==> src/rtl/lcd_fifo_rd_arbiter.sv <==
// lcd_fifo_rd_arbiter
// Shares the 16-bit read port of the SDRAM-to-LCD read FIFO between two
// burst requesters (0 = LCD pixel combiner, 1 = capture/debug reader).
// A fixed BURST_LEN-word burst is granted only when the FIFO already holds
// a full burst, so a granted burst never stalls on an empty FIFO.
// Round-robin between the two requesters when both ask in the same cycle.
//
// Optional feature: define LCD_FIFO_RD_ARB_TIMEOUT_EN to enable a starvation
// counter that sets the sticky err_timeout flag after TIMEOUT idle cycles
// with a request pending but too few words in the FIFO.
//
// state   | meaning
// --------+------------------------------------------------------------
// S_IDLE  | waiting for a request with fifo_usedw >= BURST_LEN
// S_READ  | fifo_rd asserted, one word per cycle, BURST_LEN cycles
// S_DRAIN | last word arriving on fifo_q; done pulse; grant released

module lcd_fifo_rd_arbiter #(
  parameter int DATA_W    = 16,
  parameter int BURST_LEN = 6,
  parameter int LVL_W     = 10,
  parameter int TIMEOUT   = 1023
) (
  input  logic              clk,
  input  logic              rst_n,
  input  logic              req0,
  input  logic              req1,
  output logic              gnt0,
  output logic              gnt1,
  output logic              done0,
  output logic              done1,
  input  logic [LVL_W-1:0]  fifo_usedw,
  output logic              fifo_rd,
  input  logic [DATA_W-1:0] fifo_q,
  output logic [DATA_W-1:0] rd_data,
  output logic              rd_vld0,
  output logic              rd_vld1,
  output logic              err_timeout
);

  localparam logic [1:0] S_IDLE  = 2'd0;
  localparam logic [1:0] S_READ  = 2'd1;
  localparam logic [1:0] S_DRAIN = 2'd2;

  localparam logic [LVL_W-1:0] LVL_BURST = LVL_W'(BURST_LEN);
  localparam logic [7:0]       BEAT_LAST = 8'(BURST_LEN - 1);

  logic [1:0] state;
  logic [7:0] beat;
  logic       last_gnt;   // 1: requester 1 was served last
  logic       any_req;
  logic       level_ok;
  logic       grant_now;
  logic       pick1;

  assign rd_data   = fifo_q;
  assign any_req   = req0 | req1;
  assign level_ok  = (fifo_usedw >= LVL_BURST);
  assign grant_now = (state == S_IDLE) && any_req && level_ok;
  // req1 wins when alone, or when both ask and requester 0 was served last
  assign pick1     = req1 & (~req0 | ~last_gnt);

  // Burst sequencer: grant, read strobes, delayed valid strobes and done pulse
  always_ff @(posedge clk or negedge rst_n) begin
    if (!rst_n) begin
      state    <= S_IDLE;
      beat     <= 8'd0;
      last_gnt <= 1'b1;
      gnt0     <= 1'b0;
      gnt1     <= 1'b0;
      fifo_rd  <= 1'b0;
      rd_vld0  <= 1'b0;
      rd_vld1  <= 1'b0;
      done0    <= 1'b0;
      done1    <= 1'b0;
    end else begin
      // fifo_q is valid one cycle after fifo_rd, so valid is fifo_rd delayed
      rd_vld0 <= fifo_rd & gnt0;
      rd_vld1 <= fifo_rd & gnt1;
      done0   <= fifo_rd & gnt0 & (beat == BEAT_LAST);
      done1   <= fifo_rd & gnt1 & (beat == BEAT_LAST);
      case (state)
        S_IDLE: begin
          if (grant_now) begin
            state   <= S_READ;
            gnt0    <= ~pick1;
            gnt1    <= pick1;
            fifo_rd <= 1'b1;
            beat    <= 8'd0;
          end
        end
        S_READ: begin
          if (beat == BEAT_LAST) begin
            beat    <= 8'd0;
            fifo_rd <= 1'b0;
            state   <= S_DRAIN;
          end else begin
            beat <= beat + 8'd1;
          end
        end
        S_DRAIN: begin
          gnt0     <= 1'b0;
          gnt1     <= 1'b0;
          last_gnt <= gnt1;
          state    <= S_IDLE;
        end
        default: state <= S_IDLE;
      endcase
    end
  end

`ifdef LCD_FIFO_RD_ARB_TIMEOUT_EN
  localparam int              TO_W   = $clog2(TIMEOUT + 1);
  localparam logic [TO_W-1:0] TO_MAX = TO_W'(TIMEOUT);

  logic [TO_W-1:0] to_cnt;

  // Starvation counter: counts idle cycles where a request waits on FIFO level
  always_ff @(posedge clk or negedge rst_n) begin
    if (!rst_n) begin
      to_cnt      <= '0;
      err_timeout <= 1'b0;
    end else begin
      if (to_cnt == TO_MAX) err_timeout <= 1'b1;
      if (grant_now) begin
        to_cnt <= '0;
      end else if ((state == S_IDLE) && any_req && !level_ok && (to_cnt != TO_MAX)) begin
        to_cnt <= to_cnt + TO_W'(1);
      end
    end
  end
`else
  assign err_timeout = 1'b0;
`endif

endmodule
==> config.mk <==
export PLATFORM = asap7
export DESIGN_NAME = lcd_fifo_rd_arbiter
export DESIGN_NICKNAME = d
export VERILOG_FILES = /design/src/rtl/lcd_fifo_rd_arbiter.sv
export SDC_FILE = /design/constraint.sdc
export NUM_CORES = 1
export LEC_CHECK = 0
export BUFFER_PORTS_ARGS = -buffer_cell BUFx2_ASAP7_75t_R
export CORE_MARGIN = 1
export CORE_UTILIZATION = 51
export CORNER = BC
export CTS_BUF_LIST = BUFx16f_ASAP7_75t_R
export DETAILED_ROUTE_END_ITERATION = 10
export GPL_ROUTABILITY_DRIVEN = 0
export PLACE_DENSITY = 0.85
export SLEW_MARGIN = 15
export SYNTH_ARGS = -nofsm -noshare
export SYNTH_HDL_FRONTEND = slang
export SYNTH_SLANG_ARGS = --single-unit
==> constraint.sdc <==
# times in ps, capacitances in fF
create_clock -name clk -period 446 [get_ports clk]
set_input_delay 22.3 -clock clk [delete_from_list [all_inputs] [get_ports clk]]
set_output_delay 22.3 -clock clk [all_outputs]
set_load 2 [all_outputs]
==> asap7_excerpts/config.mk <==
# Some lines of asap7/config.mk
# The design's config.mk overrides what is set with ?=.
export DONT_USE_CELLS          = *x1p*_ASAP7* *xp*_ASAP7*
export DONT_USE_CELLS          += SDF* ICG*
export PLACE_DENSITY ?= 0.60
export MIN_ROUTING_LAYER       ?= M2
export MIN_CLK_ROUTING_LAYER   ?= M4
export MAX_ROUTING_LAYER       ?= M7
==> asap7_excerpts/tech.lef <==
# Some lines of asap7/lef/asap7_tech_1x_201209.lef
LAYER M2
  TYPE ROUTING ;
  DIRECTION HORIZONTAL ;
  WIDTH 0.018 ;
  PITCH 0.045 0.036 ;
END M2
LAYER M3
  TYPE ROUTING ;
  DIRECTION VERTICAL ;
  PITCH 0.036 ;
  WIDTH 0.018 ;
END M3
LAYER M4
  TYPE ROUTING ;
  DIRECTION HORIZONTAL ;
  PITCH 0.048 ;
  WIDTH 0.024 ;
END M4
LAYER M5
  TYPE ROUTING ;
  DIRECTION VERTICAL ;
  PITCH 0.048 ;
  WIDTH 0.024 ;
END M5
LAYER M6
  TYPE ROUTING ;
  DIRECTION HORIZONTAL ;
  PITCH 0.064 ;
  WIDTH 0.032 ;
END M6
LAYER M7
  TYPE ROUTING ;
  DIRECTION VERTICAL ;
  PITCH 0.064 ;
  WIDTH 0.032 ;
  TYPE ROUTING ;
  DIRECTION VERTICAL ;
END M7
# Some lines of asap7/lef/asap7sc7p5t_28_R_1x_220121a.lef
SITE asap7sc7p5t
  CLASS CORE ;
  SIZE 0.054 BY 0.270 ;
END asap7sc7p5t
==> asap7_excerpts/setRC.tcl <==
# Some lines of asap7/setRC.tcl
# kohm/um and fF/um, for estimates until the routed wires are extracted.
set_layer_rc -layer M2 -resistance 4.62311E-02 -capacitance 1.84542E-01
set_layer_rc -layer M3 -resistance 3.63251E-02 -capacitance 1.53955E-01
set_layer_rc -layer M4 -resistance 2.03083E-02 -capacitance 1.89434E-01
set_layer_rc -layer M5 -resistance 1.93005E-02 -capacitance 1.71593E-01
set_layer_rc -layer M6 -resistance 1.18619E-02 -capacitance 1.76146E-01
set_layer_rc -layer M7 -resistance 1.25311E-02 -capacitance 1.47030E-01
set_wire_rc -signal -resistance 3.23151E-02 -capacitance 1.73323E-01
set_wire_rc -clock -resistance 5.13971E-02 -capacitance 1.44549E-01
==> asap7_excerpts/cells.lib <==
/* An excerpt, not the whole library; the values are those that the flow read. Cells: for some kinds
   of gate, the type with the most instances after synthesis of run 1. It also covers part of the
   worst setup path after synthesis of run 1. Delay tables are given for some arcs of that path, cut
   to the rows and columns near its slews and loads. Further tables are examples, with their first
   few index points only. All files have the units and conditions of the first. Everything else is
   left out. */
/* asap7/lib/NLDM/asap7sc7p5t_AO_RVT_FF_nldm_211120.lib.gz */
library (asap7sc7p5t_AO_RVT_FF_nldm_211120) {
  delay_model : table_lookup;
  capacitive_load_unit (1,ff);
  leakage_power_unit : "1pW";
  time_unit : "1ps";
  voltage_unit : "1V";
  nom_temperature : 0;
  nom_voltage : 0.77;
  operating_conditions (PVT_0P77V_0C) {
    process : 1;
    temperature : 0;
    voltage : 0.77;
  }
  lu_table_template (delay_template_7x7_x1) {
    variable_1 : input_net_transition;
    variable_2 : total_output_net_capacitance;
  }
  cell (AO21x2_ASAP7_75t_R) {
    area : 0.10206;
    pin (Y) {
      direction : output;
      function : "(A1 * A2) + (B)";
      timing () {
        related_pin : "A2";
        timing_sense : positive_unate;
        timing_type : combinational;
        cell_fall (delay_template_7x7_x1) {
          index_1 ("5, 10, 20");
          index_2 ("1.44, 2.88");
          values ( \
            "16.7343, 19.2061", \
            "18.0613, 20.5338", \
            "21.1075, 23.5467" \
          );
        }
      }
    }
    pin (A1) {
      direction : input;
      capacitance : 0.619635;
      rise_capacitance : 0.619635;
      fall_capacitance : 0.612907;
    }
    pin (A2) {
      direction : input;
      capacitance : 0.635558;
      rise_capacitance : 0.635482;
      fall_capacitance : 0.635558;
    }
    pin (B) {
      direction : input;
      capacitance : 0.635811;
      rise_capacitance : 0.628616;
      fall_capacitance : 0.635811;
    }
  }
}
/* asap7/lib/NLDM/asap7sc7p5t_INVBUF_RVT_FF_nldm_220122.lib.gz */
library (asap7sc7p5t_INVBUF_RVT_FF_nldm_211120) {
  cell (BUFx2_ASAP7_75t_R) {
    area : 0.0729;
    leakage_power () {
      value : 86.9786;
    }
    pin (Y) {
      direction : output;
      function : "A";
    }
    pin (A) {
      direction : input;
      capacitance : 0.577042;
      rise_capacitance : 0.577042;
      fall_capacitance : 0.576706;
    }
  }
  cell (INVx1_ASAP7_75t_R) {
    area : 0.04374;
    leakage_power () {
      value : 32.6162;
    }
    pin (Y) {
      direction : output;
      function : "!A";
    }
    pin (A) {
      direction : input;
      capacitance : 0.683716;
      rise_capacitance : 0.683678;
      fall_capacitance : 0.683716;
    }
  }
}
/* asap7/lib/NLDM/asap7sc7p5t_SIMPLE_RVT_FF_nldm_211120.lib.gz */
library (asap7sc7p5t_SIMPLE_RVT_FF_nldm_250407) {
  lu_table_template (delay_template_7x7) {
    variable_1 : input_net_transition;
    variable_2 : total_output_net_capacitance;
  }
  cell (AND2x2_ASAP7_75t_R) {
    area : 0.08748;
    pin (Y) {
      direction : output;
      function : "(A * B)";
      timing () {
        related_pin : "B";
        timing_sense : positive_unate;
        timing_type : combinational;
        cell_fall (delay_template_7x7) {
          index_1 ("10, 20");
          index_2 ("1.44, 2.88");
          values ( \
            "15.5715, 17.8149", \
            "18.7696, 20.9977" \
          );
        }
      }
    }
    pin (A) {
      direction : input;
      capacitance : 0.565527;
      rise_capacitance : 0.565527;
      fall_capacitance : 0.554236;
    }
    pin (B) {
      direction : input;
      capacitance : 0.577011;
      rise_capacitance : 0.576139;
      fall_capacitance : 0.577011;
    }
  }
  cell (AND3x1_ASAP7_75t_R) {
    area : 0.08748;
    cell_leakage_power : 64.4823;
    leakage_power () {
      value : 64.4823;
    }
    pin (Y) {
      direction : output;
      function : "(A * B * C)";
    }
    pin (A) {
      direction : input;
      capacitance : 0.653322;
      rise_capacitance : 0.652422;
      fall_capacitance : 0.653322;
    }
    pin (B) {
      direction : input;
      capacitance : 0.612447;
      rise_capacitance : 0.612447;
      fall_capacitance : 0.601276;
    }
    pin (C) {
      direction : input;
      capacitance : 0.645417;
      rise_capacitance : 0.645417;
      fall_capacitance : 0.633478;
    }
  }
  cell (OR4x1_ASAP7_75t_R) {
    area : 0.10206;
    pin (Y) {
      direction : output;
      function : "(A) + (B) + (C) + (D)";
      timing () {
        related_pin : "C";
        timing_sense : positive_unate;
        timing_type : combinational;
        cell_fall (delay_template_7x7) {
          index_1 ("20, 40");
          index_2 ("2.88, 5.76");
          values ( \
            "35.2469, 43.1719", \
            "38.3894, 46.3987" \
          );
        }
      }
    }
    pin (A) {
      direction : input;
      capacitance : 0.65693;
      rise_capacitance : 0.65693;
      fall_capacitance : 0.65538;
    }
    pin (B) {
      direction : input;
      capacitance : 0.613645;
      rise_capacitance : 0.602144;
      fall_capacitance : 0.613645;
    }
    pin (C) {
      direction : input;
      capacitance : 0.612334;
      rise_capacitance : 0.599666;
      fall_capacitance : 0.612334;
    }
    pin (D) {
      direction : input;
      capacitance : 0.630443;
      rise_capacitance : 0.61667;
      fall_capacitance : 0.630443;
    }
  }
  cell (OR5x1_ASAP7_75t_R) {
    area : 0.11664;
    pin (Y) {
      direction : output;
      function : "(A) + (B) + (C) + (D) + (E)";
      timing () {
        related_pin : "D";
        timing_sense : positive_unate;
        timing_type : combinational;
        cell_fall (delay_template_7x7) {
          index_1 ("20, 40");
          index_2 ("1.44, 2.88");
          values ( \
            "36.7786, 41.9195", \
            "39.5975, 44.7668" \
          );
        }
      }
    }
    pin (A) {
      direction : input;
      capacitance : 0.56734;
      rise_capacitance : 0.56734;
      fall_capacitance : 0.565436;
    }
    pin (B) {
      direction : input;
      capacitance : 0.522478;
      rise_capacitance : 0.511084;
      fall_capacitance : 0.522478;
    }
    pin (C) {
      direction : input;
      capacitance : 0.520474;
      rise_capacitance : 0.508527;
      fall_capacitance : 0.520474;
    }
    pin (D) {
      direction : input;
      capacitance : 0.52088;
      rise_capacitance : 0.508005;
      fall_capacitance : 0.52088;
    }
    pin (E) {
      direction : input;
      capacitance : 0.561649;
      rise_capacitance : 0.547954;
      fall_capacitance : 0.561649;
    }
  }
}
/* asap7/lib/NLDM/asap7sc7p5t_SEQ_RVT_FF_nldm_220123.lib */
library (asap7sc7p5t_SEQ_RVT_FF_nldm_220123) {
  lu_table_template (delay_template_7x7) {
    variable_1 : input_net_transition;
    variable_2 : total_output_net_capacitance;
  }
  power_lut_template (passive_power_template_7x1) {
    variable_1 : input_transition_time;
  }
  cell (DFFASRHQNx1_ASAP7_75t_R) {
    area : 0.37908;
    leakage_power () {
      value : 190.671;
    }
    pin (QN) {
      direction : output;
      function : "IQN";
      timing () {
        related_pin : "CLK";
        timing_sense : non_unate;
        timing_type : rising_edge;
        cell_fall (delay_template_7x7) {
          index_1 ("5, 10");
          index_2 ("2.88, 5.76");
          values ( \
            "46.7566, 56.3899", \
            "48.2945, 57.9249" \
          );
        }
      }
    }
    pin (CLK) {
      direction : input;
      capacitance : 0.503152;
      rise_capacitance : 0.503152;
      fall_capacitance : 0.502958;
      internal_power () {
        when : "(!D * !RESETN * !SETN * !QN)";
        rise_power (passive_power_template_7x1) {
          index_1 ("5, 10");
          values ( \
            "0.3345, 0.32966" \
          );
        }
      }
    }
    pin (D) {
      direction : input;
      capacitance : 0.623429;
      rise_capacitance : 0.623429;
      fall_capacitance : 0.620511;
    }
    pin (RESETN) {
      direction : input;
      capacitance : 0.802909;
      rise_capacitance : 0.802909;
      fall_capacitance : 0.800303;
    }
    pin (SETN) {
      direction : input;
      capacitance : 1.16446;
      rise_capacitance : 1.16211;
      fall_capacitance : 1.16446;
    }
    ff (IQN,IQNN) {
      clear : "!SETN";
      clocked_on : "CLK";
      next_state : "!D";
      preset : "!RESETN";
    }
  }
}
* Yosys cells after proc, flatten, opt, wreduce, memory -nomap -nowiden *
Index checks and enable logic that the tools add are counted.

storage, ports and cells
  register bits = 18
  word-level logic and storage cells = 49

operators by class
  add/subtract/negate cells = 1
  $lt $le $gt $ge = 1
  eq/ne operators = 5
  mux-type cells = 13
  bitwise logic cells = 10
  reduce and logical (&&, ||, !) cells = 9

operators with widths
  cell                   count
  $mux W8                2
  $pmux W8 S2            1
  $ge A10 B3 Y1 const B  1
  $add A8 B1 Y8 const B  1
  $eq A8 B3 Y1 const B   1
  $pmux W1 S2            3
  $reduce_and A2 Y1      3
  $and A1 B1 Y1          5
  $mux W1                4
  $mux W2                2
  $ne A2 B2 Y1 const B   2
  $pmux W2 S2            1
  $reduce_bool A2 Y1     2
  $not A1 Y1             3
  $reduce_and A3 Y1      1
  $eq A2 B1 Y1 const B   1
  $eq A2 B2 Y1 const B   1
  $logic_and A1 B1 Y1    2
  $logic_not A2 Y1       1
  $or A1 B1 Y1           2

* Logic depth before layout (Yosys ltp) *
Gate-level depths: netlist of run 1.

  depth after elaboration = 6
  depth in mapped cells = 5

* Worst setup path before layout of run 1 *
OpenSTA, ideal clock, no wires.

  kind = register to register
  start point = register beat[2]
  end point = register beat[7]
  library setup time = 5.4 ps
  arrival time = 163.6 ps
  required time = 440.6 ps
  slack = 277.0 ps
  cell stages (with the launch flop) = 5
  path buffers = 0
  clock period less this slack = 169.0 ps
  cell sequence = DFFASRHQNx1 -> OR4x1 -> OR5x1 -> AND2x2 -> AO21x2

on the way
  longest elaborated chain between the ends = 3
  elaborated cells between the ends (all ways) = 4
  classes of those cells = add/sub: 1; eq/ne: 1; mux: 2

RTL lines
  element                                        line    source
  from (decl)                                    49      logic [7:0] beat;
  from (signal assigned)                         98      beat <= beat + 8'd1;
  $add A8 B1 Y8 or $eq A8 B3 Y1 (tied branches)  98, 93
  $mux W8 (*)                                    93      if (beat == BEAT_LAST) begin
  $pmux W8 S2 (*)                                82      case (state)

Mark *: on every way between the ends. The rest lies on a longest branch, timed or not.
A chain may end at the register's enable or synchronous reset.

* Worst setup path in the final report of run 1 *
  start point = register beat[1]
  end point = register beat[7]

Same word-level chain as after synthesis.

* Cells and area after synthesis of run 1, for the excerpt's cell types *
instances and area
  library cell                   count  area (um^2)
  BUFx2                          20     1.458
  DFFASRHQNx1                    18     6.823
  INVx1                          13     0.569
  AND3x1                         6      0.525
  OR4x1                          4      0.408
  AND2x2                         3      0.262
  OR5x1                          1      0.117
  AO21x2                         1      0.102
  types not in the excerpt (19)  44     4.884
  all cells                      110    15.149

* Cell delays on the worst setup path before layout of run 1 *
OpenSTA, ideal clock, no wires.

launch
  kind = register to register
  clock arrival at the launching flip-flop = 0.0 ps

arc by arc
  library cell  pins       edge in and out  input slew (ps)  load (fF)  arc delay (ps)
  DFFASRHQNx1   CLK -> QN  rise -> fall     0.0              4.52       50.7
  OR4x1         C -> Y     fall -> fall     34.6             3.63       39.6
  OR5x1         D -> Y     fall -> fall     24.6             2.28       40.4
  AND2x2        B -> Y     fall -> fall     19.6             0.64       17.4
  AO21x2        A2 -> Y    fall -> fall     5.5              0.62       15.5

at the end point
  arrival time = 163.6 ps
  required time = 440.6 ps
  slack = 277.0 ps

==> run_summary.xml, run 1 <==
<?xml version="1.0" encoding="UTF-8"?>
<metrics>
  <group name="clocking">
    <metric name="cts_inserted_buffers" unit="">3</metric>
    <metric name="postCtsSetupBuffers" unit="">0</metric>
    <metric name="worst_skew_pair.late_latency" unit="ps">28</metric>
    <metric name="cts.root.buffer_cell" unit="">BUFx16f</metric>
    <metric name="cts.hold.buffers_added" unit="">0</metric>
    <metric name="post_cts_resized" unit="">0</metric>
    <metric name="tritoncts_num_sinks" unit="">18</metric>
    <metric name="clk_path_buf_depth" unit="">2</metric>
    <metric name="h_tree_lvl_count" unit="">1</metric>
    <metric name="clock_pin_slew_on_the_worst_setup_and_hold_paths" unit="ps">8</metric>
    <metric name="cts_tree" unit="">built</metric>
  </group>
  <group name="drt">
    <metric name="final_antenna_net_count" unit="">0</metric>
    <metric name="vias_per_cell" unit="">5.958</metric>
    <metric name="detail_route.wirelength" unit="microns">263</metric>
    <metric name="drt_pass1_iterations" unit="">3</metric>
    <metric name="via_count" unit="">995</metric>
    <metric name="detail_route.wl_per_cell" unit="microns">1.575</metric>
    <metric name="drc_errors" unit="">0</metric>
    <metric name="first_iteration_detailed_routing_drc_count" unit="">53</metric>
  </group>
  <group name="run_status">
    <metric name="status" unit="">complete, no violations</metric>
  </group>
  <group name="setup_path">
    <metric name="reg2reg_from" unit="">beat[1]</metric>
    <metric name="setup.reg_to_reg.worst_slack" unit="ps">265</metric>
    <metric name="timing.critical_path.fanout_max" unit="">6</metric>
    <metric name="worstSetupEndpointType" unit="">register</metric>
    <metric name="setup.worst_path.class" unit="">register to register</metric>
    <metric name="critical_path_arrival" unit="ps">205</metric>
    <metric name="r2r_end" unit="">beat[7]</metric>
    <metric name="crit_required" unit="ps">470</metric>
    <metric name="r2r.worst_path.cells" unit="">4</metric>
    <metric name="crit_path_start_kind" unit="">register</metric>
  </group>
  <group name="sta">
    <metric name="finalSetupTns" unit="ps">0</metric>
    <metric name="clock.fmax" unit="MHz">5519</metric>
    <metric name="period_utilization" unit="%">40.62</metric>
    <metric name="timing_worst_slew_pin_value" unit="ps">60.13</metric>
    <metric name="hold_viol_final" unit="">0</metric>
    <metric name="rsz0062_at_grt" unit="">false</metric>
    <metric name="timing.max_slew.rel_slack" unit="%">81.21</metric>
    <metric name="finalSetupViolCount" unit="">0</metric>
    <metric name="slew_violations" unit="">0</metric>
    <metric name="layout_min_cycle_time" unit="ps">181.2</metric>
    <metric name="timing.final.ws_setup" unit="ps">264.8</metric>
    <metric name="final.setup_skew" unit="ps">1.153</metric>
    <metric name="hold_ws" unit="ps">1.445</metric>
  </group>
  <group name="global_route">
    <metric name="first_global_vias" unit="">932</metric>
    <metric name="grt_max_degree" unit="">19</metric>
    <metric name="grt_first_pass_wirelength" unit="microns">444</metric>
    <metric name="globalRouteOverflowTotal" unit="">0</metric>
    <metric name="grtUsageTotal" unit="%">6.061</metric>
  </group>
  <group name="cells_and_area">
    <metric name="final_net_count" unit="">160</metric>
    <metric name="flow.area_growth_from_synthesis" unit="%">17.51</metric>
    <metric name="layout-drive-gt1-share" unit="%">27.91</metric>
    <metric name="finish.instance_area" unit="sq um">17.80</metric>
    <metric name="number_of_antenna_cells_inserted" unit="">0</metric>
    <metric name="layout.filler_cells" unit="">144</metric>
  </group>
  <group name="die">
    <metric name="number_of_ports_placed_on_the_die_boundary" unit="">54</metric>
    <metric name="fp.dieArea" unit="sq um">55.50</metric>
    <metric name="die_x" unit="microns">7.450</metric>
    <metric name="die_y" unit="microns">7.450</metric>
    <metric name="placeableCoreArea" unit="sq um">27.70</metric>
    <metric name="core.rowCount" unit="">19</metric>
    <metric name="start_util" unit="%">54.69</metric>
  </group>
  <group name="power_and_ir_drop">
    <metric name="cellLeakagePower" unit="nW">9.742</metric>
    <metric name="ir_drop_worst_vdd" unit="mV">4.355</metric>
    <metric name="power_density" unit="nW/um^2">7722</metric>
  </group>
  <group name="synth">
    <metric name="synth_sequential_area_ratio" unit="%">45.04</metric>
    <metric name="yosys_register_bits" unit="">18</metric>
    <metric name="synthesis.yosys.warnings" unit="">1</metric>
    <metric name="post_synth_num_cell_types" unit="">27</metric>
    <metric name="syn_area" unit="sq um">15.15</metric>
    <metric name="post_synth.cell_area_avg" unit="sq um">0.1377</metric>
    <metric name="post_synth_inst_count" unit="">110</metric>
  </group>
  <group name="hold_path">
    <metric name="worst_hold_path_type" unit="">primary input to asynchronous set/reset pin</metric>
  </group>
  <group name="flow_run">
    <metric name="max_cap_violations" unit="">0</metric>
  </group>
  <group name="placement">
    <metric name="post_dp_cell_area" unit="sq um">16.78</metric>
    <metric name="hpwl" unit="microns">204.4</metric>
    <metric name="dp_worst_setup_slack" unit="ps">266.2</metric>
    <metric name="io_buffers" unit="">19</metric>
  </group>
</metrics>
[cell families after synthesis]
group | count (synthesis) | share of synthesized area [%]
other cells | 2 | 0.5775
flops | 18 | 45.04
xor+xnor | 1 | 1.059
simple gates | 36 | 22.14
compound gates | 19 | 16.84
buf+inv | 34 | 14.34
[cell usage in the layout (no fill, tap or decap), types with 4 or more instances in the layout]
cell and n:
NOR2x1 6, AND3x1 6, OAI22x1 5, INVx1 13, DFFASRHQNx1 18, BUFx2 19
TIEHIx1 18, OR4x1 4, OR3x1 5, NAND2x1 5
[cells in the mapped netlist]
cell type / number / area (sq um)
AOI21x1: 1 / 0.1166
AOI22x1: 2 / 0.2916
DFFASRHQNx1: 18 / 6.823
OR2x2: 2 / 0.1750
NOR2x1: 6 / 0.5249
TIEHIx1: 1 / 0.04374
OA221x2: 1 / 0.2333
OA211x2: 1 / 0.1166
AND4x1: 3 / 0.3062
OA21x2: 3 / 0.3062
INVx1: 13 / 0.5686
TIELOx1: 1 / 0.04374
AO21x1: 1 / 0.08748
OR5x1: 1 / 0.1166
BUFx2: 20 / 1.458
XNOR2x2: 1 / 0.1604
AND2x2: 3 / 0.2624
NAND2x1: 5 / 0.4374
NAND3x1: 1 / 0.1604
OR3x1: 5 / 0.4374
AND3x1: 6 / 0.5249
AO21x2: 1 / 0.1021
OA31x2: 1 / 0.2187
OAI21x1: 3 / 0.3499
OR4x1: 4 / 0.4082
BUFx6f: 1 / 0.1458
OAI22x1: 5 / 0.7290
[critical path, cell delays in order (launching register included)]
cell	delay [ps]
DFFASRHQNx1	57
OR4x1	42
OR5x1	42
AND2x2	18
AO21x2	16
[per-stage QoR]
| stage | utilization, % | power, mW | std cells |
|---|---|---|---|
| 6_report | 64.26 | 0.1375 | 167 |
| 5_1_grt | 64.26 | 0.1403 | 167 |
| 4_1_cts | 64.26 | 0.1375 | 167 |
| 3_5_place_dp | 60.58 | 0.05107 | 163 |
| 3_3_place_gp | 60.58 | 0.05092 | 163 |
| 2_1_floorplan | - | 0.05197 | 127 |
[routing by layer]
metal  up-vias  wire length [microns]  part of all wire [%]  track usage (%)
M4          36                     31                    12            3.188
M5           2                     23                   8.7            4.287
M1         371                      -                     -                -
M7           -                      0                     0                0
M3          54                    118                    45            10.67
M6           0                      0                     0           0.1142
M2         532                     89                    34            12.00
[layout make-up]
type | count | area, sq um | share of cell area [%]
tie cells | 19 | 0.8311 | 4.668
multi-input cells | 56 | 6.065 | 34.07
clock buffers | 3 | 0.9623 | 5.405
clock inverters | 1 | 0.05832 | 0.3276
inverters | 13 | 0.5686 | 3.194
repair buffers | 19 | 1.385 | 7.780
flip-flops and latches | 18 | 6.823 | 38.33
well taps | 38 | 1.108 | 6.224
[power breakdown]
| part | internal [mW] | switching, mW |
|---|---|---|
| Sequential | 0.0430 | 0 |
| Combinational | 0.00293 | 0.00449 |
| Clock | 0.0620 | 0.0250 |
[how the worst max path moves through the flow]
stage               cells after the start       to  startpoint  slack [ps]
floorplan                               4  beat[7]     beat[2]         277
global placement                        4  beat[7]     beat[1]         268
detailed placement                      4  beat[7]     beat[1]         266
CTS                                     4  beat[7]     beat[1]         266
global route                            4  beat[7]     beat[1]         260
finish                                  4  beat[7]     beat[1]         265
[state kept, by name (all words and copies together) (netlist names)]
signal and cells:
last_gnt 1, done0 1, beat 8, rd_vld1 1, rd_vld0 1, fifo_rd 1, state 2, done1 1
gnt0 1, gnt1 1
(Power assumes the default switching activity.)
==> run 2: changes to the inputs <==
ABC_AREA = 1   (was default)
CORE_UTILIZATION = 44   (was 51)
PLACE_DENSITY = 0.77   (was 0.85)
clock period = 157 ps   (was 446 ps; I/O delays follow)
==> run 2 against run 1 <==
Effect of this change:
- sequential share of layout area is 5.8 points lower
- sequential power grew to 6.5 times the previous value
- total power grew to 7.0 times the previous value
- largest cell class is now multi-input gates
- synthesized area is 8.9% higher
- critical endpoint is now beat[5]
- via count is 5.2% higher
==> run_summary.xml, run 2 <==
<?xml version="1.0" encoding="UTF-8"?>
<metrics>
  <group name="synth">
    <metric name="synth.top_cell.area_share" unit="%">41.38</metric>
    <metric name="post_synth_num_cell_types" unit="">26</metric>
    <metric name="post_synth.cell_area_avg" unit="sq um">0.1363</metric>
    <metric name="async_reset_ff_share" unit="%">100.0</metric>
    <metric name="synth_common_cells" unit="">DFFASRHQNx1, BUFx2, INVx1, NAND2x1, OAI21x1</metric>
    <metric name="synth_top_flop_cell" unit="">DFFASRHQNx1</metric>
    <metric name="synth_top_cells_by_area" unit="">DFFASRHQNx1, OAI21x1, BUFx2</metric>
    <metric name="synthesis.yosys.warnings" unit="">1</metric>
    <metric name="post_synth_inst_count" unit="">121</metric>
    <metric name="most_common_cell_in_the_netlist" unit="">DFFASRHQNx1</metric>
    <metric name="yosys_register_bits" unit="">18</metric>
    <metric name="synthDominantAreaCellType" unit="">DFFASRHQNx1</metric>
    <metric name="syn_area" unit="sq um">16.49</metric>
    <metric name="synth_sequential_area_ratio" unit="%">41.38</metric>
  </group>
  <group name="die">
    <metric name="start_util" unit="%">45.90</metric>
    <metric name="core.rowCount" unit="">22</metric>
    <metric name="fp.dieArea" unit="sq um">65.95</metric>
    <metric name="die_x" unit="microns">8.121</metric>
    <metric name="die_y" unit="microns">8.121</metric>
    <metric name="placeableCoreArea" unit="sq um">35.93</metric>
    <metric name="number_of_ports_placed_on_the_die_boundary" unit="">54</metric>
  </group>
  <group name="cells_and_area">
    <metric name="regMostFlops" unit="">beat</metric>
    <metric name="number_of_flip_flops_in_the_largest_register" unit="">8</metric>
    <metric name="stdcell_count" unit="">203</metric>
    <metric name="number_of_antenna_cells_inserted" unit="">0</metric>
    <metric name="layout-drive-gt1-share" unit="%">35.85</metric>
    <metric name="highest_count_cells_in_the_layout_ignoring_fill_and_taps" unit="">BUFx2, DFFASRHQNx1, TIEHIx1</metric>
    <metric name="final_net_count" unit="">190</metric>
    <metric name="largestRegisters" unit="">beat x8, state x2</metric>
    <metric name="flow.area_growth_from_synthesis" unit="%">27.06</metric>
    <metric name="leading_cell_type_in_the_layout_fill_and_taps_excluded" unit="">BUFx2</metric>
    <metric name="finish.instance_area" unit="sq um">20.95</metric>
  </group>
  <group name="clocking">
    <metric name="tritoncts_num_sinks" unit="">18</metric>
    <metric name="post_cts_resized" unit="">0</metric>
    <metric name="cts_inserted_buffers" unit="">3</metric>
    <metric name="clock_pin_slew_on_the_worst_setup_and_hold_paths" unit="ps">9</metric>
    <metric name="cts.root.buffer_cell" unit="">BUFx16f</metric>
    <metric name="worst_skew_pair.late_latency" unit="ps">29</metric>
    <metric name="h_tree_lvl_count" unit="">1</metric>
    <metric name="cts_tree" unit="">built</metric>
    <metric name="clk_path_buf_depth" unit="">2</metric>
  </group>
  <group name="sta">
    <metric name="timing_worst_slew_pin_value" unit="ps">51.84</metric>
    <metric name="timing.max_slew.rel_slack" unit="%">83.80</metric>
    <metric name="hold_viol_final" unit="">0</metric>
    <metric name="final.setup_skew" unit="ps">1.761</metric>
    <metric name="period_utilization" unit="%">96.92</metric>
    <metric name="clock.fmax" unit="MHz">6572</metric>
    <metric name="slew_violations" unit="">0</metric>
    <metric name="layout_min_cycle_time" unit="ps">152.2</metric>
    <metric name="finalSetupViolCount" unit="">0</metric>
    <metric name="hold_ws" unit="ps">1.380</metric>
    <metric name="rsz0062_at_grt" unit="">false</metric>
  </group>
  <group name="global_route">
    <metric name="grt_first_pass_wirelength" unit="microns">443</metric>
    <metric name="grt_max_degree" unit="">13</metric>
    <metric name="grtUsageTotal" unit="%">5.249</metric>
    <metric name="globalRouteOverflowTotal" unit="">0</metric>
    <metric name="first_global_vias" unit="">1070</metric>
  </group>
  <group name="placement">
    <metric name="placed_cells_incl_taps" unit="">193</metric>
    <metric name="post_dp_cell_area" unit="sq um">19.45</metric>
    <metric name="hpwl" unit="microns">207.6</metric>
    <metric name="io_buffers" unit="">19</metric>
  </group>
  <group name="drt">
    <metric name="first_iteration_detailed_routing_drc_count" unit="">15</metric>
    <metric name="detail_route.wirelength" unit="microns">255</metric>
    <metric name="final_antenna_net_count" unit="">0</metric>
    <metric name="via_count" unit="">1047</metric>
    <metric name="drc_errors" unit="">0</metric>
    <metric name="vias_per_cell" unit="">5.158</metric>
    <metric name="drt_pass1_iterations" unit="">2</metric>
    <metric name="detail_route.wl_per_cell" unit="microns">1.256</metric>
  </group>
  <group name="power_and_ir_drop">
    <metric name="total_power" unit="mW">0.9639</metric>
    <metric name="cellLeakagePower" unit="nW">10.52</metric>
    <metric name="power_density" unit="nW/um^2">46010</metric>
    <metric name="ir_drop_worst_vdd" unit="mV">12.23</metric>
  </group>
  <group name="setup_path">
    <metric name="setup.worst_path.class" unit="">register to register</metric>
    <metric name="r2r_end" unit="">beat[5]</metric>
    <metric name="r2r.worst_path.cells" unit="">6</metric>
    <metric name="worstSetupEndpointType" unit="">register</metric>
    <metric name="critical_path_arrival" unit="ps">166</metric>
    <metric name="crit_path_start_kind" unit="">register</metric>
    <metric name="crit_required" unit="ps">171</metric>
    <metric name="reg2reg_from" unit="">beat[2]</metric>
    <metric name="setup.reg_to_reg.worst_slack" unit="ps">5</metric>
    <metric name="timing.critical_path.fanout_max" unit="">3</metric>
  </group>
  <group name="hold_path">
    <metric name="worst_hold_path_type" unit="">primary input to asynchronous set/reset pin</metric>
  </group>
  <group name="run_status">
    <metric name="status" unit="">complete, no violations</metric>
  </group>
  <group name="flow_run">
    <metric name="max_cap_violations" unit="">0</metric>
  </group>
</metrics>
## run 2: logic make-up (layout without fill, tap and decap cells)
family | Yosys count | after routing | share of synthesized area (%)
simple gates | 40 | 40 | 26.61
other cells | 2 | 19 | 0.5305
compound gates | 23 | 23 | 15.65
buf+inv | 35 | 56 | 12.91
flops | 18 | 18 | 41.38
xor+xnor | 3 | 3 | 2.918
## run 2: per-stage QoR
stage	utilization [%]	setup slack, ps	setup TNS, ps
final	58.32	4.828	0
after global routing	58.32	0.7736	0
after CTS	57.59	0.3110	0
after detailed placement	54.14	2.405	0
after global placement	54.14	5.294	0
after floorplan	-	-1.733	-1.936
## run 2: final cells by class
| cell class | instances | area (sq um) |
|---|---|---|
| clock buffer | 3 | 0.9623 |
| tap | 44 | 1.283 |
| multi-input combinational | 66 | 7.450 |
| timing repair buffer | 34 | 2.654 |
| clock inverter | 1 | 0.05832 |
| sequential | 18 | 6.823 |
| fill | 186 | 14.97 |
| inverter | 18 | 0.8894 |
| tie | 19 | 0.8311 |
## run 2: critical path, cell delays in order (launching register included)
cell and delay, ps:
DFFASRHQNx1 50, NOR2x1 18, NAND2x2 13, NOR2x2 14, XOR2x2 28, NAND2x1 8, OAI21x1 6
## run 2: timing repair
item / 4_1_cts / 5_1_grt
hold endpoints to repair: 18 / 0
setup buffers: 0 / 3
hold buffers: 3 / 0
setup endpoints to repair: 0 / 3
## run 2: layer usage
metal	wire length (microns)	track usage (%)	share of wire, %
M7	0	0	0
M6	0	0.1969	0
M5	14	3.014	5.5
M4	23	1.998	9.0
M3	133	11.13	52
M2	83	9.432	33
## run 2: power by group
part / leakage, nW / switching, mW / internal (mW)
logic: 7.54 / 0.239 / 0.198
registers: 1.97 / 0.0551 / 0.224
clock network: 1.01 / 0.0711 / 0.176
total: 10.5 / 0.365 / 0.599
## run 2: worst max path at each step
stage | from | endpoint | slack, ps | cells after the start
after floorplan | beat[1] | beat[5] | -2 | 6
after global placement | beat[0] | beat[5] | 5 | 6
after detailed placement | beat[0] | beat[5] | 2 | 6
after CTS | beat[0] | beat[5] | 0.3 | 6
after global routing | beat[2] | beat[5] | 0.8 | 6
final | beat[2] | beat[5] | 5 | 6
==> run 3: changes to the inputs <==
--- a/config.mk
+++ b/config.mk
@@ -8,4 +8,5 @@
 export ABC_AREA = 1
 export BUFFER_PORTS_ARGS = -buffer_cell BUFx2_ASAP7_75t_R
+export CORE_ASPECT_RATIO = 1.75
 export CORE_MARGIN = 1
 export CORE_UTILIZATION = 44
==> constraint.sdc (replaced) <==
# times in ps, capacitances in fF
create_clock -name clk -period 157 [get_ports clk]
set_input_delay 15.7 -clock clk [delete_from_list [all_inputs] [get_ports clk]]
set_output_delay 15.7 -clock clk [all_outputs]
set_load 2 [all_outputs]
==> run 3 against run 2 <==
Effect of this change:
- hold slack better by 3.6 ps
- critical endpoint is now beat[1]
- clock power hardly changed
- register-to-register slack hardly changed
- global-route usage is 0.056 points lower
- final area is 0.42% higher
- sequential cell count stayed put
- non-clock buffer count is 4 lower
- clock skew is 0.19 ps lower
- sequential power is 1% higher
- total power is 0.28% higher
- die area is 1.5% higher
==> run_summary.xml, run 3 (synthesis results as in run 2) <==
<?xml version="1.0" encoding="UTF-8"?>
<metrics>
  <group name="sta">
    <metric name="timing.max_slew.rel_slack" unit="%">81.39</metric>
    <metric name="rsz0062_at_grt" unit="">false</metric>
    <metric name="period_utilization" unit="%">96.57</metric>
    <metric name="finalSetupViolCount" unit="">0</metric>
    <metric name="hold_viol_final" unit="">0</metric>
    <metric name="slew_violations" unit="">0</metric>
    <metric name="timing_worst_slew_pin_value" unit="ps">59.56</metric>
    <metric name="layout_min_cycle_time" unit="ps">151.6</metric>
    <metric name="final.setup_skew" unit="ps">1.567</metric>
    <metric name="clock.fmax" unit="MHz">6596</metric>
  </group>
  <group name="placement">
    <metric name="io_buffers" unit="">19</metric>
    <metric name="hpwl" unit="microns">215.9</metric>
  </group>
  <group name="hold_path">
    <metric name="worst_hold_path_type" unit="">primary input to asynchronous set/reset pin</metric>
  </group>
  <group name="drt">
    <metric name="final_antenna_net_count" unit="">0</metric>
    <metric name="drc_errors" unit="">0</metric>
    <metric name="detail_route.wl_per_cell" unit="microns">1.207</metric>
    <metric name="dr_wl_m3" unit="microns">152</metric>
    <metric name="detail_route.wirelength" unit="microns">257</metric>
    <metric name="drt_pass1_iterations" unit="">2</metric>
    <metric name="wl_m4" unit="microns">20</metric>
    <metric name="routedLengthm2" unit="microns">68</metric>
    <metric name="first_iteration_detailed_routing_drc_count" unit="">6</metric>
    <metric name="vias_per_cell" unit="">4.854</metric>
    <metric name="via_count" unit="">1034</metric>
  </group>
  <group name="die">
    <metric name="die_x" unit="microns">6.627</metric>
    <metric name="placeableCoreArea" unit="sq um">35.94</metric>
    <metric name="number_of_ports_placed_on_the_die_boundary" unit="">54</metric>
    <metric name="start_util" unit="%">45.88</metric>
    <metric name="core.rowCount" unit="">29</metric>
    <metric name="die_y" unit="microns">10.10</metric>
    <metric name="fp.dieArea" unit="sq um">66.91</metric>
  </group>
  <group name="setup_path">
    <metric name="crit_required" unit="ps">178</metric>
    <metric name="timing.critical_path.fanout_max" unit="">4</metric>
    <metric name="r2r.worst_path.cells" unit="">6</metric>
    <metric name="critical_path_arrival" unit="ps">173</metric>
    <metric name="setup.worst_path.class" unit="">register to register</metric>
    <metric name="worstSetupEndpointType" unit="">register</metric>
    <metric name="crit_path_start_kind" unit="">register</metric>
  </group>
  <group name="cells_and_area">
    <metric name="regMostFlops" unit="">beat</metric>
    <metric name="layout-drive-gt1-share" unit="%">34.19</metric>
    <metric name="highest_count_cells_in_the_layout_ignoring_fill_and_taps" unit="">BUFx2, DFFASRHQNx1, TIEHIx1</metric>
    <metric name="largestRegisters" unit="">beat x8, state x2</metric>
    <metric name="multiInputGateArea" unit="sq um">7.450</metric>
    <metric name="number_of_antenna_cells_inserted" unit="">0</metric>
    <metric name="layout.filler_cells" unit="">209</metric>
    <metric name="flow.area_growth_from_synthesis" unit="%">27.59</metric>
    <metric name="final_net_count" unit="">186</metric>
    <metric name="leading_cell_type_in_the_layout_fill_and_taps_excluded" unit="">BUFx2</metric>
    <metric name="number_of_flip_flops_in_the_largest_register" unit="">8</metric>
    <metric name="regArea" unit="sq um">6.823</metric>
    <metric name="finalCoreUtilization" unit="%">58.54</metric>
  </group>
  <group name="power_and_ir_drop">
    <metric name="total_power" unit="mW">0.9666</metric>
    <metric name="ir_drop_worst_vdd" unit="mV">14.21</metric>
    <metric name="power_density" unit="nW/um^2">45940</metric>
    <metric name="cellLeakagePower" unit="nW">10.27</metric>
  </group>
  <group name="flow_run">
    <metric name="max_cap_violations" unit="">0</metric>
  </group>
  <group name="clocking">
    <metric name="tritoncts_num_sinks" unit="">18</metric>
    <metric name="worst_skew_pair.late_latency" unit="ps">28</metric>
    <metric name="clk_path_buf_depth" unit="">2</metric>
    <metric name="cts_tree" unit="">built</metric>
    <metric name="clock_pin_slew_on_the_worst_setup_and_hold_paths" unit="ps">8</metric>
    <metric name="cts.root.buffer_cell" unit="">BUFx16f</metric>
    <metric name="cts_inserted_buffers" unit="">3</metric>
    <metric name="postCtsSetupBuffers" unit="">0</metric>
    <metric name="h_tree_lvl_count" unit="">1</metric>
  </group>
  <group name="global_route">
    <metric name="globalRouteOverflowTotal" unit="">0</metric>
    <metric name="grt_max_degree" unit="">19</metric>
    <metric name="groute.layer.m4.usage" unit="%">1.867</metric>
    <metric name="use_m3" unit="%">12.80</metric>
    <metric name="gr_m2_demand_resource" unit="%">7.177</metric>
    <metric name="grtUsageTotal" unit="%">5.192</metric>
    <metric name="grt.busiest_layer" unit="">M3</metric>
    <metric name="grt_first_pass_wirelength" unit="microns">429</metric>
    <metric name="first_global_vias" unit="">1059</metric>
  </group>
  <group name="run_status">
    <metric name="status" unit="">complete, no violations</metric>
  </group>
</metrics>
## run 3: layout make-up
cell class | count | share of cell area, %
multi-input cells | 66 | 35.41
flip-flops and latches | 18 | 32.43
repair buffers | 30 | 11.09
well taps | 58 | 8.039
clock buffers | 3 | 4.574
inverters | 18 | 4.227
tie cells | 19 | 3.950
clock inverters | 1 | 0.2772
## run 3: worst paths after layout
path,start,to,slack (ps)
worst max-delay path,beat[0],beat[1],5
worst min-delay path,rst_n,beat[7],5
worst max register to register,beat[0],beat[1],5
worst min register to register,gnt0,gnt0,42
max in group asynchronous,rst_n,last_gnt,119
min in group clk,req1,gnt1,19
## run 3: power breakdown
part           switching, mW  internal [mW]  total (mW)
combinational          0.244          0.194       0.438
clock                 0.0689          0.176       0.245
sequential            0.0553          0.228       0.284
## run 3: what timing repair did
action	4_1_cts	5_1_grt
hold buffers	1	0
endpoints found under the hold margin	17	0
resized for setup	0	0
setup endpoints to repair	0	2
## run 3: worst max-delay path, stage by stage, from the launching register on
cell	delay [ps]
DFFASRHQNx1	48
BUFx3	19
INVx1	8
AND4x2	31
AOI21x1	15
NAND2x1	14
OAI21x1	9
## run 3: per-layer routing
metal  up-vias  share of wire, %
M2         548                26
M6           0              0.39
M7           -                 0
M3          35                59
M5           6               5.4
M1         409                 -
M4          36               7.8
## run 3: stage by stage
step / TNS [ps] / instance area [sq um] / instances / hold WS, ps / setup WS [ps]
after floorplan: -1.936 / 17.23 / 138 / -10.09 / -1.733
after global placement: 0 / 19.95 / 208 / 23.66 / 8.362
after detailed placement: 0 / 19.95 / 208 / 23.41 / 7.560
after CTS: 0 / 21.04 / 213 / 5.546 / 4.719
after global routing: 0 / 21.04 / 213 / 6.765 / 1.254
final: 0 / 21.04 / 213 / 4.934 / 5.386
